**src/rtl/axis_egress_arb.sv**
```systemverilog
// axis_egress_arb: packet-atomic N:1 AXI-stream arbiter with a one-entry registered output stage.
// Ports:
//   clk, rst               clock and asynchronous active-high reset
//   s_tdata/s_tuser        packed per-port payload, port i at [i*W +: W]
//   s_tvalid/s_tlast       per-port valid and last
//   s_tready               per-port ready, only the granted port ever sees it
//   m_tdata/m_tuser/m_tlast/m_tvalid, m_tready   registered egress stream
//   grant_valid            high while a packet is granted
//   grant_idx              currently or most recently granted port
// Build option: define AXIS_EGRESS_ARB_PRIO_EN to give port 0 strict priority at each arbitration;
// otherwise all ports share a plain round-robin.
module axis_egress_arb #(
    parameter int DATA_WIDTH = 64,
    parameter int USER_WIDTH = 1,
    parameter int NUM_PORTS  = 4,
    localparam int IDX_W     = $clog2(NUM_PORTS)
) (
    input  logic                             clk,
    input  logic                             rst,
    input  logic [NUM_PORTS*DATA_WIDTH-1:0]  s_tdata,
    input  logic [NUM_PORTS-1:0]             s_tvalid,
    output logic [NUM_PORTS-1:0]             s_tready,
    input  logic [NUM_PORTS-1:0]             s_tlast,
    input  logic [NUM_PORTS*USER_WIDTH-1:0]  s_tuser,
    output logic [DATA_WIDTH-1:0]            m_tdata,
    output logic                             m_tvalid,
    input  logic                             m_tready,
    output logic                             m_tlast,
    output logic [USER_WIDTH-1:0]            m_tuser,
    output logic                             grant_valid,
    output logic [IDX_W-1:0]                 grant_idx
);
    typedef enum logic {IDLE, PKT} state_t;
    state_t state, state_nxt;
    logic [IDX_W-1:0] last_grant, pick;
    logic out_ready, accept, sel_last;
    logic [DATA_WIDTH-1:0] sel_data;
    logic [USER_WIDTH-1:0] sel_user;

    // First requester after `last` in circular order; descending scan so the nearest one wins.
    function automatic logic [IDX_W-1:0] rr_pick(input logic [NUM_PORTS-1:0] req, input logic [IDX_W-1:0] last);
        logic [IDX_W-1:0] r;
        r = last;
        for (int k = NUM_PORTS; k >= 1; k--)
            if (req[(int'(last) + k) % NUM_PORTS]) r = IDX_W'((int'(last) + k) % NUM_PORTS);
        return r;
    endfunction

`ifdef AXIS_EGRESS_ARB_PRIO_EN
    assign pick = s_tvalid[0] ? '0 : rr_pick(s_tvalid, last_grant);
`else
    assign pick = rr_pick(s_tvalid, last_grant);
`endif

    // The output slot can take a beat when empty or draining this cycle.
    assign out_ready = !m_tvalid || m_tready;
    assign sel_data  = s_tdata[int'(grant_idx)*DATA_WIDTH +: DATA_WIDTH];
    assign sel_user  = s_tuser[int'(grant_idx)*USER_WIDTH +: USER_WIDTH];
    assign sel_last  = s_tlast[grant_idx];
    assign accept    = state == PKT && s_tvalid[grant_idx] && out_ready;

    always_ff @(posedge clk or posedge rst) begin
        if (rst) state <= IDLE;
        else state <= state_nxt;
    end

    always_comb begin
        state_nxt = state;
        if (state == IDLE && |s_tvalid) state_nxt = PKT;
        else if (accept && sel_last) state_nxt = IDLE;
    end

    always_comb begin
        s_tready    = (state == PKT && out_ready) ? NUM_PORTS'(1) << grant_idx : '0;
        grant_valid = state == PKT;
    end

    always_ff @(posedge clk or posedge rst) begin
        if (rst) begin
            grant_idx  <= '0;
            last_grant <= IDX_W'(NUM_PORTS - 1);
            m_tvalid   <= 1'b0;
            m_tdata    <= '0;
            m_tlast    <= 1'b0;
            m_tuser    <= '0;
        end else begin
            if (state == IDLE && |s_tvalid) grant_idx <= pick;
            if (accept && sel_last) last_grant <= grant_idx;
            if (accept) begin
                m_tdata <= sel_data;
                m_tlast <= sel_last;
                m_tuser <= sel_user;
            end
            if (accept) m_tvalid <= 1'b1;
            else if (m_tready) m_tvalid <= 1'b0;
        end
    end
endmodule

```
**config.mk**
```make
export PLATFORM = ihp-sg13g2
export DESIGN_NAME = axis_egress_arb
export DESIGN_NICKNAME = d
export VERILOG_FILES = /design/src/rtl/axis_egress_arb.sv
export SDC_FILE = /design/constraint.sdc
export NUM_CORES = 1
export LEC_CHECK = 0
export ABC_CLOCK_PERIOD_IN_PS = 2500
export BUFFER_PORTS_ARGS = -buffer_cell sg13g2_buf_4
export CORE_MARGIN = 25
export CORE_UTILIZATION = 44
export DETAILED_ROUTE_END_ITERATION = 8
export PLACE_DENSITY = 0.84
export SYNTH_ARGS = -nofsm -noshare
export SYNTH_HDL_FRONTEND = slang
export SYNTH_SLANG_ARGS = --single-unit
```
**constraint.sdc**
```tcl
create_clock -name clk -period 2.5 [get_ports clk]
set_clock_uncertainty 0.2 [all_clocks]
set_input_delay 0.25 -clock clk [delete_from_list [all_inputs] [get_ports clk]]
set_output_delay 0.25 -clock clk [all_outputs]
set_load 0.1 [all_outputs]
```
==> results.cfg, run 1 <==
[finish]
multi_input_area_mm2 = 0.00405
diodes = 0
num-fill-cells = 664
nNetsFinal = 921
areaGrowthSynthToFinish_pct = 69.3
seq_area_mm2 = 0.00353
drive_gt1_share_pct = 55.6
final_util_pct = 75.9

[global_routing]
gr-usage-metal4_pct = 0.372
grt-busiest-layer = Metal2
grt_pass1_vias = 4325
grt_pass1_wl_um = 38200
use_metal2_pct = 27.6
antenna_found_initial = 0
grt_max_degree = 17
gr-total-overflow = 0
grt_usage_pct = 10.7
grt_use_metal3_pct = 16.3

[synthesis]
yosysTopAreaCellShare_pct = 44.5
synth_area_leader_cell = dfrbpq_1
syn_avg_cell_area_um2 = 30.0
syn_nets = 535
synth_flop_cell = dfrbpq_1
synth.area.top_cells = dfrbpq_1 45%, mux4_1 32%, mux2_1 16%
postSynthCellCount = 264
synth_cell_types = 22
ys.warnings.count = 1
ys_seq_area_share_pct = 44.5
synth_commonest_cells = 72 x dfrbpq_1, 68 x mux2_1, 67 x mux4_1
ys_ff_latch = 72
syn_area_mm2 = 0.00792
synth_most_common_cell = dfrbpq_1

[floorplanning]
chipWidth_um = 184
die-height_um = 184
core_mm2 = 0.0177
start_util_pct = 44.9
die_area_mm2 = 0.0339
num_rows = 35
pin_count = 345
taps = 0

[route]
routedWlPerCell_um = 41.9
route.detailed.drc = 0
drt_iter0_markers = 189
dr.pass1.iters = 4
viasPerCell = 5.69
drt_wl_total_um = 27500
vias = 3733
antenna_left = 0

[clock_tree]
clk_latency_ns = 0.33
htree_levels = 4
cts_buffer_depth = 2
clock-sinks = 72
clkSlewWorstSetupHoldPaths_ns = 0.03
clockRootBuffer = buf_4
cts_tree = built
numCtsBuffers = 17
cts_setup_buffers = 0
hold_buffers = 3
cts_resized = 0

[setup_path]
crit_fanout = 8
cp_data_required_time_ns = 2.50
crit_path_end_kind = flip-flop
crit_type = flip-flop to flip-flop
crit_path_start_kind = flip-flop
cp.arrival_ns = 1.90

[job]
drv_cap = 0

[run_status]
failed_checks = fanout limit
outcome = complete, but fails checks

[sta]
setup-violations-final = 0
slew_viol_final = 0
relSlewSlack_pct = 84.2
fmax_ghz = 0.529
finalCritPeriodShare_pct = 75.7
setup_tns_ns = 0
drv_fanout = 1
rsz0062_at_grt = no
worst_pin_slew_ns = 0.396
layout_min_cycle_time_ns = 1.89
final-hold-violation-count = 0

[worst_hold_path]
hp-class = input pin to flip-flop

[place]
dp_hpwl_um = 24800
gp_congestion = 0.638
portBuffers = 344

[power]
p_leak_nw = 420
power.density_mw_per_mm2 = 660
ir_drop_mv = 14.0
## cells in the final DEF (no fill, tap or decap), drive strengths merged
| cell type | count |
|---|---|
| dlygate4sd3 | 3 |
| buf | 406 |
| nor2 | 5 |
| nor2b | 1 |
| o21ai | 2 |
| nand3 | 2 |
| a21oi | 3 |
| dfrbpq | 72 |
| mux2 | 68 |
| nand2b | 3 |
| nor4 | 1 |
| inv | 11 |
| mux4 | 67 |
| nor3 | 4 |
| nand2 | 4 |
| or2 | 1 |
| a21o | 1 |
| a221oi | 1 |
| and3 | 1 |
## metal layers
metal | part of all wire [%] | wire (um)
Metal3 | 42 | 11500
Metal4 | 1.7 | 457
Metal2 | 56 | 15500
Metal5 | 0 | 0
## kinds of logic (layout without fill, tap and decap cells)
kind of cell / count (synthesis) / in the layout / share of synthesized area, %
compound gates: 7 / 7 / 0.917
buf+inv: 28 / 420 / 4.26
flops: 72 / 72 / 44.5
mux: 135 / 135 / 47.8
simple gates: 22 / 22 / 2.45
## flip-flops by register name, indices dropped and copies added (netlist names)
signal / flops
m_tdata: 64
grant_idx: 2
grant_valid: 1
m_tvalid: 1
m_tuser: 1
m_tlast: 1
last_grant: 2
## final timing paths
check / cells past startpoint / slack, ns / endpoint / startpoint
max: 5 / 0.61 / m_tdata[27] / grant_idx[1]
min: 4 / 0.03 / grant_idx[1] / s_tvalid[1]
max reg2reg: 5 / 0.61 / m_tdata[27] / grant_idx[1]
min reg2reg: 2 / 0.10 / m_tlast / m_tlast
max in group asynchronous: 5 / 1.39 / m_tdata[48] / rst
min in group asynchronous: 2 / 0.05 / m_tdata[17] / rst
## power breakdown
| group | internal (mW) | switching [mW] |
|---|---|---|
| Combinational | 2.34 | 3.06 |
| Sequential | 2.40 | 0.245 |
| Clock | 0.491 | 0.320 |
| Total | 5.23 | 3.63 |
## metrics by stage
stage / std cells / total power, mW / setup WS [ns] / hold slack (ns) / area (um2)
floorplan: 264 / 6.77 / 0.0614 / 0.129 / 7920
global placement: 628 / 8.01 / 0.671 / 0.0828 / 12900
detailed placement: 628 / 8.08 / 0.591 / 0.0860 / 12900
CTS: 656 / 8.91 / 0.578 / 0.0102 / 13400
global route: 656 / 9.18 / 0.513 / 0.0290 / 13400
finish: 656 / 8.85 / 0.608 / 0.0273 / 13400
## final cells by class
cell class	instances	share of cell area [%]
clock buffer	17	2.92
timing repair buffer	392	40.1
multi-input combinational	164	30.2
sequential	72	26.3
inverter	3	0.122
clock inverter	8	0.325
## critical path, stage by stage (launching register included)
cell      delay [ns]
dfrbpq_1        0.23
buf_1           0.21
buf_1           0.34
buf_1           0.36
mux4_1          0.31
mux2_1          0.12
(Power assumes the default switching activity.)
==> run 2, diff against run 1 <==
Settings changed: ABC_CLOCK_PERIOD_IN_PS 2500 to 1700, CORE_UTILIZATION 44 to 40, PLACE_DENSITY 0.84 to 0.8.
Clock period 2.5 ns to 1.7 ns, I/O delays scaled along.
==> run 2 against run 1 <==
The run still ends with fanout limit unresolved. Setup slack got worse by 0.51 ns. Non-clock buffer count increased by 8. Global-route usage decreased by 0.89 points. Clock power increased by 150%. Flip-flop and latch count unchanged. Cell count increased by 1.2%. First-iteration DRC count decreased by 3.2%. Via count increased by 0.86%. Sequential power increased by 47%. Wire length decreased by 0.78%. Utilization decreased by 3.1 points. Final area increased by 3.7%. Highest routed layer unchanged.
==> results.cfg, run 2 (synthesis gave the netlist of run 1 again) <==
[sta]
fmax_ghz = 0.623
setup_tns_ns = 0
relSlewSlack_pct = 84.7
finalCritPeriodShare_pct = 94.4
slew_viol_final = 0
worst_pin_slew_ns = 0.384
final-hold-violation-count = 0
setup_ws_ns = 0.0950
layout_min_cycle_time_ns = 1.60
setup-violations-final = 0
rsz0062_at_grt = no
drv_fanout = 1

[power]
p_leak_nw = 493
p_total_mw = 13.9
power.share.clock_pct = 14.4
p_int_mw = 8.43
seqPwrFrac_pct = 28.0
switchingPower_mw = 5.47
ir_drop_mv = 22.3
combPwrFrac_pct = 57.6
p_sw_share_pct = 39.3
power.density_mw_per_mm2 = 1000

[floorplanning]
die_area_mm2 = 0.0364
core_mm2 = 0.0191
taps = 0
pin_count = 345
die-height_um = 191
chipWidth_um = 191
num_rows = 36
start_util_pct = 41.5

[finish]
final_common_cell = buf_4
reg_top3 = m_tdata (64), grant_idx (2), last_grant (2)
layout_common_cells = 346 x buf_4, 71 x dfrbpq_1, 68 x mux2_1
largest_register_ffs = 64
top_register = m_tdata
diodes = 0
nNetsFinal = 929
drive_gt1_share_pct = 56.9
areaGrowthSynthToFinish_pct = 75.5
num-fill-cells = 748
final_util_pct = 72.9
fin_cells = 664

[route]
viasPerCell = 5.67
routedWlPerCell_um = 41.1
route.detailed.drc = 0
antenna_left = 0
vias = 3765
drt_iter0_markers = 183
drt_wl_total_um = 27300
dr.pass1.iters = 4

[setup_path]
cp_data_required_time_ns = 1.33
critPathTopFamily = buffers and inverters
path_cells = buf_4, buf_4, nand3_1, nor2_2, buf_4
crit_path_end_kind = output port
crit_type = flip-flop to output port
cp_num_buf_inv = 3
cp.arrival_ns = 1.23
crit_fanout = 7
r2r_slack_ns = 0.19
crit_path_start_kind = flip-flop
cpMostUsedCell = buf_4
crit_path_max_incr_delay_ns = 0.24
slowest_stage = dfrbpq_2

[clock_tree]
clk_latency_ns = 0.29
numCtsBuffers = 17
clkSlewWorstSetupHoldPaths_ns = 0.03
cts_buffer_depth = 2
clock-sinks = 72
cts_tree = built
cts_setup_buffers = 0
clockRootBuffer = buf_8
htree_levels = 4

[global_routing]
grt_pass1_vias = 4390
grt_max_degree = 17
grt_usage_pct = 9.84
gr-total-overflow = 0
antenna_found_initial = 0
grt_pass1_wl_um = 38000

[place]
place_inst = 633
place_ws_ns = 0.169
gp_congestion = 0.631
dp_hpwl_um = 24400
portBuffers = 344

[run_status]
outcome = complete, but fails checks
failed_checks = fanout limit

[worst_hold_path]
hp-class = input pin to flip-flop

[job]
drv_cap = 0
run 2: changes by cell type in the layout (fill, tap and decap cells not counted), sizes merged:
cell	delta
buf	+5
dlygate4sd3	+3
run 2: layout make-up:
cell class | instances | area, um2 | area share, %
Sequential cell | 72 | 3530 | 25.4
Multi-Input combinational cell | 164 | 4080 | 29.3
Clock buffer | 17 | 749 | 5.39
Timing Repair Buffer | 400 | 5480 | 39.5
Clock inverter | 8 | 43.5 | 0.313
Inverter | 3 | 18.1 | 0.131
run 2: final timing paths:
| kind | start | cells past startpoint | endpoint |
|---|---|---|---|
| max in group asynchronous | rst | 5 | m_tlast |
| worst max-delay path | grant_idx[0] | 5 | s_tready[1] |
| worst min-delay path | s_tdata[148] | 3 | m_tdata[20] |
| worst max register to register | grant_idx[1] | 4 | m_tdata[28] |
| worst min register to register | m_tlast | 2 | m_tlast |
| min in group asynchronous | rst | 3 | m_tdata[25] |
run 2: what timing repair did:
item | 4_1_cts | 5_1_grt
gates resized for setup | 3 | 2
pin swaps | 1 | 1
endpoints found under the hold margin | 5 | 0
hold buffers | 6 | 0
setup endpoints to repair | 4 | 2
run 2: routing by layer:
metal   routed length (um)  global-route usage [%]  vias to the layer above
Metal4                 336                   0.171                        0
Metal3               11700                    15.0                       36
Metal2               15200                    25.3                     1730
Metal1                   -                       -                     1999
Metal5                   0                       0                        -
run 2: power groups by stage:
stage	Combinational [mW]	Sequential [mW]	Clock (mW)
floorplan	3.38	6.60	0
global placement	7.93	3.89	0
detailed placement	8.00	3.91	0
CTS	8.04	3.91	2.04
global route	8.30	3.97	2.11
finish	8.00	3.89	2.01
run 2: metrics by stage:
| stage | instance area (um2) | hold WS [ns] |
|---|---|---|
| after floorplan | 7960 | 0.129 |
| after global placement | 13000 | 0.0829 |
| after detailed placement | 13000 | 0.0947 |
| after CTS | 13900 | 0.0187 |
| after global routing | 13900 | 0.0156 |
| final | 13900 | 0.0341 |
run 2: worst reg2reg max path, stage by stage (launching register included):
cell and delay [ns]:
dfrbpq_1 0.22, buf_1 0.22, buf_1 0.34, mux4_1 0.31, mux2_1 0.11
